===== src/rtl/branch_predictor_if.sv =====
// Fetch/execute-side bundle for the branch predictor.
// Master drives PC and resolutions; slave returns predictions and stats.
interface branch_predictor_if #(
    parameter int N     = 32,
    parameter int IDX_W = 6,
    parameter int CNT_W = 16
);
    logic [N-1:0]     pc;
    logic             pred_taken;
    logic [IDX_W-1:0] pred_idx;
    logic             upd_valid;
    logic [IDX_W-1:0] upd_idx;
    logic             upd_taken;
    logic             upd_pred;
    logic             mispredict;
    logic [CNT_W-1:0] miss_cnt;

    modport master (
        output pc, upd_valid, upd_idx, upd_taken, upd_pred,
        input  pred_taken, pred_idx, mispredict, miss_cnt
    );

    modport slave (
        input  pc, upd_valid, upd_idx, upd_taken, upd_pred,
        output pred_taken, pred_idx, mispredict, miss_cnt
    );
endinterface


===== src/rtl/branch_predictor.sv =====
// 2-bit saturating-counter direction predictor with miss statistics.
// Define BP_GHR_EN to XOR a global history register into the index.
module branch_predictor #(
    parameter int N     = 32,
    parameter int IDX_W = 6,
    parameter int CNT_W = 16
) (
    input logic clk,
    input logic rst_n,
    branch_predictor_if.slave bp
);
    localparam int DEPTH = 2 ** IDX_W;

    logic [1:0]       tbl [DEPTH];
    logic [1:0]       cur;
    logic [1:0]       nxt;
    logic [IDX_W-1:0] pc_idx;
    logic             unused_pc;

    assign pc_idx    = bp.pc[IDX_W+1:2];
    assign unused_pc = ^{bp.pc[N-1:IDX_W+2], bp.pc[1:0]};

`ifdef BP_GHR_EN
    logic [IDX_W-1:0] ghr;

    // History advances at resolution time, so it is never speculative.
    always_ff @(posedge clk or negedge rst_n) begin
        if (!rst_n) begin
            ghr <= '0;
        end else if (bp.upd_valid) begin
            ghr <= {ghr[IDX_W-2:0], bp.upd_taken};
        end
    end

    assign bp.pred_idx = pc_idx ^ ghr;
`else
    assign bp.pred_idx = pc_idx;
`endif

    assign bp.pred_taken = tbl[bp.pred_idx][1];

    always_comb begin
        cur = tbl[bp.upd_idx];
        nxt = cur;
        if (bp.upd_taken && cur != 2'b11) begin
            nxt = cur + 2'd1;
        end else if (!bp.upd_taken && cur != 2'b00) begin
            nxt = cur - 2'd1;
        end
    end

    always_ff @(posedge clk or negedge rst_n) begin
        if (!rst_n) begin
            for (int i = 0; i < DEPTH; i++) begin
                tbl[i] <= 2'b01;
            end
        end else if (bp.upd_valid) begin
            tbl[bp.upd_idx] <= nxt;
        end
    end

    always_ff @(posedge clk or negedge rst_n) begin
        if (!rst_n) begin
            bp.mispredict <= 1'b0;
            bp.miss_cnt   <= '0;
        end else begin
            bp.mispredict <= bp.upd_valid &&
                             (bp.upd_taken != bp.upd_pred);
            if (bp.upd_valid && (bp.upd_taken != bp.upd_pred) &&
                !(&bp.miss_cnt)) begin
                bp.miss_cnt <= bp.miss_cnt + 1'b1;
            end
        end
    end
endmodule


===== src/flat_wrapper.sv =====
// flat-port wrapper written by rule: the top's interface ports become plain ports
module branch_predictor_flat 
#(
    parameter int N     = 32,
    parameter int IDX_W = 6,
    parameter int CNT_W = 16
)
  (clk, rst_n, bp_pc, bp_upd_valid, bp_upd_idx, bp_upd_taken, bp_upd_pred, bp_pred_taken, bp_pred_idx, bp_mispredict, bp_miss_cnt);
  branch_predictor_if #(.N(N), .IDX_W(IDX_W), .CNT_W(CNT_W)) bp_i ();
  input logic clk;
  input logic rst_n;
  input wire logic [$bits(bp_i.pc)-1:0] bp_pc;
  input wire logic [$bits(bp_i.upd_valid)-1:0] bp_upd_valid;
  input wire logic [$bits(bp_i.upd_idx)-1:0] bp_upd_idx;
  input wire logic [$bits(bp_i.upd_taken)-1:0] bp_upd_taken;
  input wire logic [$bits(bp_i.upd_pred)-1:0] bp_upd_pred;
  output wire logic [$bits(bp_i.pred_taken)-1:0] bp_pred_taken;
  output wire logic [$bits(bp_i.pred_idx)-1:0] bp_pred_idx;
  output wire logic [$bits(bp_i.mispredict)-1:0] bp_mispredict;
  output wire logic [$bits(bp_i.miss_cnt)-1:0] bp_miss_cnt;
  assign bp_i.pc = bp_pc;
  assign bp_i.upd_valid = bp_upd_valid;
  assign bp_i.upd_idx = bp_upd_idx;
  assign bp_i.upd_taken = bp_upd_taken;
  assign bp_i.upd_pred = bp_upd_pred;
  assign bp_pred_taken = bp_i.pred_taken;
  assign bp_pred_idx = bp_i.pred_idx;
  assign bp_mispredict = bp_i.mispredict;
  assign bp_miss_cnt = bp_i.miss_cnt;
  branch_predictor #(.N(N), .IDX_W(IDX_W), .CNT_W(CNT_W)) u_core (.clk(clk), .rst_n(rst_n), .bp(bp_i));
endmodule

===== config.mk =====
export PLATFORM = asap7
export DESIGN_NAME = branch_predictor_flat
export DESIGN_NICKNAME = d
export VERILOG_FILES = /design/src/rtl/branch_predictor_if.sv /design/src/rtl/branch_predictor.sv /design/src/flat_wrapper.sv
export SDC_FILE = /design/constraint.sdc
export NUM_CORES = 1
export LEC_CHECK = 0
export CORE_MARGIN = 1.2
export CORE_UTILIZATION = 50
export CORNER = TC
export CTS_BUF_LIST = BUFx4_ASAP7_75t_R
export DETAILED_ROUTE_END_ITERATION = 6
export DONT_BUFFER_PORTS = 1
export PLACE_DENSITY = 0.68
export SYNTH_ARGS = -nofsm -noshare
export SYNTH_HDL_FRONTEND = slang
export SYNTH_SLANG_ARGS = --single-unit

===== constraint.sdc =====
# times in ps, capacitances in fF
create_clock -name clk -period 630 [get_ports clk]
set_input_delay 126 -clock clk [delete_from_list [all_inputs] [get_ports clk]]
set_output_delay 126 -clock clk [all_outputs]
set_load 5 [all_outputs]

==> results_dict.tcl, run 1 <==
set metrics [dict create \
    r2r_end "u_core.tbl[22]$_DFFE_PN1P_" \
    synthesis.area_um2 135 \
    slowest_delay_ps 64 \
    area.growth.synth_to_final_pct 6.86 \
    post-route-min-period_ps 535 \
    drive_gt1_share_pct 25.1 \
    cp-start-kind "primary input" \
    cts_resized 0 \
    drt_iter0_drc 233 \
    critPathKind "in -> out" \
    wl_per_cell_um 2.49 \
    max_slew_margin_pct 23.0 \
    wl_um 3120 \
    path_clk_slew_ps 32 \
    multi_input_area_um2 68.9 \
    period_share_pct 85.0 \
    async_flop_share_pct 100 \
    yosysUniqueCellTypes 36 \
    grt_max_degree 146 \
    cp_data_required_time_ps 504 \
    wl_m4_um 374 \
    die_h_um 18.8 \
    synth_ff_type "DFFASRHQNx1" \
    seq_area_um2 55.0 \
    coreArea_um2 265 \
    final_cell_mix "DFFASRHQNx1 (145), TIEHIx1 (145), NAND2x1 (132), AO21x1 (128)" \
    finalSetupViolations 0 \
    final.setup.tns_ps 0 \
    numClockSinks 145 \
    fin_skew_ps 8.86 \
    routed-wl-m3_um 1540 \
    worstPathArrival_ps 409 \
    cp_top_family "compound AO/OA/AOI/OAI gates" \
    fmax_ghz 1.87 \
    slowest_stage "OA211x2" \
    hold_viol 0 \
    syn_inst 1021 \
    rsz0062_at_grt "false" \
    vias 9791 \
    syn_avg_cell_area_um2 0.132 \
    grt_pass1_vias 8549 \
    synthTopCellsByArea "DFFASRHQNx1 (41%), NAND2x1 (8.6%), AO21x1 (8.3%), OA21x2 (5.8%), NOR2x1 (5.3%)" \
    clk_latency_ps 82 \
    diodes 0 \
    maxCapViolCount 0 \
    crit_path_end_kind "output port" \
    synth_seq_cells 145 \
    grt_remaining_overflow 0 \
    slew_violations 0 \
    fp.dieW_um 18.8 \
    ys_seq_area_share_pct 40.8 \
    synth_top_cell_by_area "DFFASRHQNx1" \
    p_per_area_nw_per_um2 5540 \
    cp_cell_sequence "INVx1 -> OA211x2 -> OR3x1 -> OA211x2 -> OR3x1 -> OA211x2 -> AO21x1" \
    via_per_inst 7.81 \
    cts_tree "built" \
    root_buffer "BUFx4" \
    r2r_slack_ps 200 \
    status "complete, no violations" \
    ant_nets 0 \
    cts_buffer_depth 2 \
    wl_m2_um 1140 \
    postCtsHoldBufs 0 \
    leakagePower_uw 0.0968 \
    hold_ws_ps 23.5 \
    ir_worst_vdd_mv 2.12 \
    fillers 1475 \
    io_buffers 0 \
    hold_class "in -> async" \
    grt_pass1_wl_um 4720 \
    pin_count 67 \
    drc 0 \
    worstRegToRegCells 8 \
    crit_path_max_fanout 18 \
    dr.pass1.iters 4 \
    r2r-start "u_core.tbl[43]$_DFFE_PN0P_" \
    worst_pin_slew_ps 247 \
    initial_core_util_pct 50.8 \
    die_area_um2 354 \
    place.gp.congestion 0.576 \
    synth_top_cell_area_share_pct 40.8 \
    grt_usage_pct 10.7 \
    fin_nets 1163 \
    dp_hpwl_um 1930 \
    htree_num_levels 4 \
    post-cts-setup-buffers 0 \
    critPathBufInv 1 \
    crit_top_cell "OA211x2" \
    yosysWarnings 1 \
    rows 60 \
    cts_made_buffers 17 \
]
[Yosys cell counts (all sizes together), types with 2 or more instances]
| cell type | n |
|---|---|
| AO32 | 14 |
| OR5 | 2 |
| OA21 | 77 |
| OR4 | 10 |
| XNOR2 | 10 |
| OAI22 | 11 |
| NAND3 | 2 |
| INV | 84 |
| MAJ | 2 |
| AND3 | 31 |
| OAI21 | 13 |
| DFFASRHQN | 145 |
| AO22 | 4 |
| AOI21 | 2 |
| AND4 | 2 |
| OA211 | 45 |
| OR3 | 38 |
| OR2 | 19 |
| NOR2 | 82 |
| OA22 | 4 |
| AO221 | 5 |
| NAND2 | 133 |
| AO21 | 128 |
| AND2 | 77 |
| BUF | 76 |
[registers in the layout (all words and copies together) (netlist names)]
register / count
u_core.tbl: 128
u_core.bp.miss_cnt: 16
u_core.bp.mispredict: 1
[metrics by stage]
step	power, uW	setup WS [ps]	cells	instance area [um^2]	util, %
after floorplan	595	112	1165	141	-
after global placement	599	99.3	1221	139	52.3
after detailed placement	602	99.9	1221	139	52.3
after CTS	795	99.0	1253	144	54.3
after global routing	820	91.3	1253	144	54.3
final	796	94.6	1253	144	54.3
[worst max-delay path by stage]
stage | cells after the start | slack (ps) | from | end
6_report | 7 | 95 | bp_pc[2] | bp_pred_taken
2_1_floorplan | 9 | 112 | bp_pc[3] | bp_pred_taken
3_3_place_gp | 7 | 99 | bp_pc[2] | bp_pred_taken
3_5_place_dp | 7 | 100 | bp_pc[2] | bp_pred_taken
4_1_cts | 7 | 99 | bp_pc[2] | bp_pred_taken
5_1_grt | 7 | 91 | bp_pc[2] | bp_pred_taken
[layout make-up]
type	instances	area share [%]
clock inverters	15	2.43
tie cells	145	4.41
clock buffers	17	1.21
multi-input cells	715	47.9
flip-flops and latches	145	38.2
well taps	120	2.43
repair buffers	12	0.811
inverters	84	2.57
[layer usage]
layer,part of all wire (%),global-route usage (%)
M6,0,0
M7,0,0
M3,49,22.1
M2,36,26.2
M5,2.2,2.04
M4,12,2.12
[power by group]
part	switching (uW)	leakage, uW	internal, uW
clock	132	0.00453	67.8
sequential	46.2	0.0263	311
combinational	116	0.0660	123
total	294	0.0968	502
[cells by family after synthesis]
| group | Yosys count | share of synthesized area [%] |
|---|---|---|
| flip-flops | 145 | 40.8 |
| AO/OA/AOI/OAI | 306 | 23.5 |
| other | 1 | 0.0325 |
| AND/OR/NAND/NOR | 396 | 26.1 |
| XOR/XNOR | 11 | 1.31 |
| buffers and inverters | 160 | 7.93 |
| adder cells (fa/ha/maj) | 2 | 0.217 |
Power figures use the tool's default switching activity.
==> run 2: changes to the inputs <==
--- a/config.mk
+++ b/config.mk
@@ -11,7 +11,7 @@
 export CTS_BUF_LIST = BUFx4_ASAP7_75t_R
 export DETAILED_ROUTE_END_ITERATION = 6
 export DONT_BUFFER_PORTS = 1
-export PLACE_DENSITY = 0.68
+export PLACE_DENSITY = 0.7
 export SYNTH_ARGS = -nofsm -noshare
 export SYNTH_HDL_FRONTEND = slang
 export SYNTH_SLANG_ARGS = --single-unit
==> constraint.sdc (replaced) <==
# times in ps, capacitances in fF
create_clock -name clk -period 450 [get_ports clk]
set_input_delay 90 -clock clk [delete_from_list [all_inputs] [get_ports clk]]
set_output_delay 90 -clock clk [all_outputs]
set_load 5 [all_outputs]
==> results_dict.tcl, run 2 (synthesis gave the netlist of run 1 again) <==
set metrics [dict create \
    ir_worst_vdd_mv 3.09 \
    die_area_um2 354 \
    coreArea_um2 265 \
    period_share_pct 102 \
    place.gp.congestion 0.579 \
    worst_pin_slew_ps 216 \
    fp.dieW_um 18.8 \
    finalSetupViolations 1 \
    seqPwrFrac_pct 44.5 \
    initial_core_util_pct 50.8 \
    finalNonFillerCells 1280 \
    wl_um 3160 \
    slowest_delay_ps 68 \
    internal_power_uw 709 \
    hold_viol 0 \
    via_per_inst 7.80 \
    hold_ws_ps 10.4 \
    path_clk_slew_ps 29 \
    dr.pass1.iters 4 \
    vias 9978 \
    diodes 0 \
    cp_data_required_time_ps 360 \
    post-route-min-period_ps 460 \
    critPathKind "reg -> out" \
    io_buffers 0 \
    wl_per_cell_um 2.47 \
    regMostFlops "u_core.tbl" \
    numClockSinks 145 \
    grt_max_degree 66 \
    cts_buffer_depth 2 \
    largest_reg_flops 128 \
    cts_tree "built" \
    area.growth.synth_to_final_pct 8.42 \
    setup_ws_ps -9.84 \
    max_slew_margin_pct 32.6 \
    slowest_stage "DFFASRHQNx1" \
    htree_num_levels 4 \
    rsz0062_at_grt "true" \
    fin_skew_ps 7.53 \
    clkPwrFrac_pct 23.8 \
    p_sw_uw 413 \
    reg_top3 "u_core.tbl x128, u_core.bp.miss_cnt x16, u_core.bp.mispredict x1" \
    die_h_um 18.8 \
    status "finished with violations" \
    p_per_area_nw_per_um2 7690 \
    final_cell_mix "DFFASRHQNx1 (145), TIEHIx1 (145), NAND2x1 (132), AO21x1 (127)" \
    drc 0 \
    grt_pass1_vias 8487 \
    grt_usage_pct 10.9 \
    pin_count 67 \
    fmax_ghz 2.17 \
    crit_top_cell "OA211x2" \
    hold_class "in -> async" \
    cp-start-kind "flip-flop" \
    leakagePower_uw 0.101 \
    drive_gt1_share_pct 26.9 \
    grt_pass1_wl_um 4790 \
    crit_path_max_fanout 2 \
    cp_top_family "compound AO/OA/AOI/OAI gates" \
    crit_path_end_kind "output port" \
    root_buffer "BUFx4" \
    slew_violations 0 \
    violations "setup timing" \
    rows 60 \
    finalPower_uw 1120 \
    grt_remaining_overflow 0 \
    clk_latency_ps 80 \
    maxCapViolCount 0 \
    cp_cell_sequence "NAND2x1 -> OA211x2 -> OR3x1 -> OA211x2 -> OR3x1 -> OA211x2 -> AO21x2" \
    dp_hpwl_um 2020 \
    critPathBufInv 0 \
    ant_nets 0 \
    dp_cells 1241 \
    combPwrFrac_pct 31.7 \
    fin_nets 1190 \
    cts_made_buffers 17 \
    drt_iter0_drc 227 \
    switching_share_pct 36.8 \
    worstPathArrival_ps 370 \
]
==> run 2: cell count changes in the layout (fill, tap and decap cells not counted), moves of 2 or more <==
cell,before,now
BUFx6f,0,7
BUFx3,11,29
BUFx8,0,2
CKINVDCx8,2,0
==> run 2: final timing paths <==
kind	to	start	slack (ps)	depth (start not counted)
min reg2reg	u_core.bp.miss_cnt[15]$_DFFE_PN0P_	u_core.bp.miss_cnt[14]$_DFFE_PN0P_	58	1
max reg2reg	u_core.tbl[109]$_DFFE_PN0P_	u_core.tbl[43]$_DFFE_PN0P_	54	9
max	bp_pred_taken	u_core.tbl[99]$_DFFE_PN0P_	-10	7
min in group clk	u_core.bp.mispredict$_DFF_PN0_	bp_upd_valid	13	1
max in group asynchronous	u_core.tbl[28]$_DFFE_PN1P_	rst_n	312	1
min	u_core.tbl[107]$_DFFE_PN0P_	rst_n	10	1
==> run 2: layer usage <==
layer  wire length, um  up-vias  global-route usage, %
M1                   -     3536                      -
M2                1120     5633                   26.3
M3                1580      742                   22.7
M4                 384       67                   2.26
M5                  78        0                   2.17
M6                   0        0                      0
M7                   0        -                      0
==> run 2: power groups by stage <==
stage	sequential (uW)	combinational [uW]	clock [uW]
3_3_place_gp	510	336	0
3_5_place_dp	510	339	0
4_1_cts	499	354	268
6_report	499	356	267
2_1_floorplan	502	331	0
5_1_grt	504	372	280
==> run 2: layout make-up <==
| cell class | count | area, um^2 |
|---|---|---|
| clock buffers | 17 | 1.74 |
| clock inverters | 15 | 2.77 |
| fillers | 1469 | 119 |
| inverters | 84 | 3.70 |
| multi-input cells | 715 | 68.9 |
| flip-flops and latches | 145 | 55.0 |
| well taps | 120 | 3.50 |
| tie cells | 145 | 6.34 |
| repair buffers | 39 | 3.98 |
==> run 2: timing repair <==
item | CTS | global route
hold endpoints to repair | 54 | 0
hold buffers | 3 | 0
setup buffers | 4 | 0
setup endpoints to repair | 1 | 1
pin swaps | 1 | 0
==> run 2: stage by stage <==
stage / instance area (um^2) / util, % / TNS, ps / setup slack (ps)
floorplan: 141 / - / 0 / 3.73
global placement: 141 / 53.1 / 0 / 3.07
detailed placement: 141 / 53.1 / 0 / 2.78
CTS: 146 / 55.1 / -6.38 / -6.38
global route: 146 / 55.1 / -16.5 / -16.5
finish: 146 / 55.1 / -9.84 / -9.84
==> run 3: changes to the inputs <==
--- a/config.mk
+++ b/config.mk
@@ -5,7 +5,8 @@
 export SDC_FILE = /design/constraint.sdc
 export NUM_CORES = 1
 export LEC_CHECK = 0
-export CORE_MARGIN = 1.2
+export CORE_ASPECT_RATIO = 1.2
+export CORE_MARGIN = 0.75
 export CORE_UTILIZATION = 50
 export CORNER = TC
 export CTS_BUF_LIST = BUFx4_ASAP7_75t_R
==> results_dict.tcl, run 3 (synthesis gave the netlist of run 1 again) <==
set metrics [dict create \
    ir_worst_vdd_mv 2.31 \
    pin_count 67 \
    die_h_um 19.5 \
    leakagePower_uw 0.100 \
    drive_gt1_share_pct 26.8 \
    ant_nets 0 \
    combPwrFrac_pct 32.6 \
    dr.pass1.iters 4 \
    cp_cell_sequence "NAND2x1 -> OA211x2 -> OR3x1 -> OA211x2 -> OR3x1 -> OA211x2 -> AO21x2" \
    maxCapViolCount 0 \
    grt_remaining_overflow 0 \
    period_share_pct 99.7 \
    fin_nets 1189 \
    multi_input_area_um2 68.9 \
    grt_max_degree 85 \
    vias 9795 \
    place_ws_ps 19.3 \
    finalSetupViolations 0 \
    seqPwrFrac_pct 45.7 \
    path_clk_slew_ps 27 \
    grt_pass1_vias 8503 \
    slew_violations 0 \
    regMostFlops "u_core.tbl" \
    crit_path_end_kind "output port" \
    io_buffers 0 \
    cp_data_required_time_ps 360 \
    worstPathArrival_ps 359 \
    clkPwrFrac_pct 21.7 \
    fin_area_um2 145 \
    post-route-min-period_ps 449 \
    fp.dieW_um 16.5 \
    status "complete, no violations" \
    hold_viol 0 \
    grt_pass1_wl_um 4730 \
    rows 66 \
    dp_cells 1246 \
    finalPower_uw 1090 \
    wl_per_cell_um 2.42 \
    dp_hpwl_um 1990 \
    fin_skew_ps 6.15 \
    clk_latency_ps 79 \
    root_buffer "BUFx4" \
    cts_made_buffers 17 \
    hold_class "in -> reg" \
    final_cell_mix "DFFASRHQNx1 (145), TIEHIx1 (145), NAND2x1 (132), AO21x1 (127)" \
    slowest_delay_ps 65 \
    seq_area_um2 55.0 \
    largest_reg_flops 128 \
    area.growth.synth_to_final_pct 7.45 \
    fmax_ghz 2.23 \
    critPathKind "reg -> out" \
    drc 0 \
    place_area_um2 141 \
    wl_um 3130 \
    diodes 0 \
    via_per_inst 7.59 \
    grt_usage_pct 12.0 \
    initial_core_util_pct 50.5 \
    crit_top_cell "OA211x2" \
    p_sw_uw 389 \
    worst_pin_slew_ps 196 \
    internal_power_uw 704 \
    max_slew_margin_pct 38.8 \
    cts_buffer_depth 2 \
    finalNonFillerCells 1291 \
    crit_path_max_fanout 2 \
    coreArea_um2 267 \
    htree_num_levels 4 \
    numClockSinks 145 \
    slowest_stage "DFFASRHQNx1" \
    setup_ws_ps 1.31 \
    drt_iter0_drc 236 \
    die_area_um2 321 \
    reg_top3 "u_core.tbl x128, u_core.bp.miss_cnt x16, u_core.bp.mispredict x1" \
    cts_tree "built" \
    fillers 1505 \
    rsz0062_at_grt "true" \
    switching_share_pct 35.6 \
    place.gp.congestion 0.604 \
    cp-start-kind "flip-flop" \
    p_per_area_nw_per_um2 7560 \
    final_util_pct 54.3 \
]
run 3: cell count changes in the layout (fill, tap and decap cells not counted), moves of 3 or more:
cell,delta
BUFx3,-4
INVx3,+4
BUFx2,+3
CKINVDCx5p33,-3
INVx2,+3
INVx5,+3
INVx8,-3
run 3: critical path, delay by kind of cell, from the launching register on:
kind | cells | cell delay (ps)
DFF | 1 | 65
AOI/OAI and AO/OA | 4 | 145
and+or+nand+nor | 3 | 70
run 3: cell type report:
type	instances	share of cell area [%]
timing repair buffer	38	2.68
clock buffer	18	1.27
clock inverter	14	0.776
inverter	84	2.56
sequential	145	38.0
multi-input combinational	715	47.7
tap	132	2.66
tie	145	4.38
run 3: power groups by stage:
stage	clock, uW	combinational, uW	sequential, uW
2_1_floorplan	0	331	502
3_3_place_gp	0	333	510
3_5_place_dp	0	337	511
4_1_cts	237	352	500
5_1_grt	248	372	505
6_report	237	357	499
run 3: final timing paths:
| check | cells after the start | from | slack, ps | end |
|---|---|---|---|---|
| hold reg to reg | 1 | u_core.bp.miss_cnt[15]$_DFFE_PN0P_ | 60 | u_core.bp.miss_cnt[15]$_DFFE_PN0P_ |
| setup reg to reg | 9 | u_core.tbl[43]$_DFFE_PN0P_ | 56 | u_core.tbl[20]$_DFFE_PN1P_ |
| max in group asynchronous | 1 | rst_n | 319 | u_core.tbl[34]$_DFFE_PN1P_ |
| min in group asynchronous | 1 | rst_n | 20 | u_core.tbl[75]$_DFFE_PN0P_ |
| hold / removal | 1 | bp_upd_valid | 15 | u_core.bp.mispredict$_DFF_PN0_ |
| setup / recovery | 7 | u_core.tbl[97]$_DFFE_PN0P_ | 1 | bp_pred_taken |
run 3: metrics by stage:
| step | setup TNS, ps | hold slack (ps) |
|---|---|---|
| floorplan | 0 | 56.6 |
| global placement | 0 | 60.2 |
| detailed placement | 0 | 61.4 |
| CTS | 0 | 11.3 |
| global route | -6.89 | 8.25 |
| finish | 0 | 14.9 |
run 3: what timing repair did:
item,CTS,global route
hold buffers,5,0
endpoints found under the setup margin,1,1
hold endpoints to repair,84,0
setup buffers,5,3
run 3: routing by layer:
metal	global-route usage (%)	part of all wire, %	up-vias	routed length (um)
M1	-	-	3534	-
M2	28.1	35	5483	1090
M3	24.8	51	717	1610
M4	3.47	12	61	381
M5	2.18	1.6	0	49
M6	0	0	0	0
M7	0	0	-	0
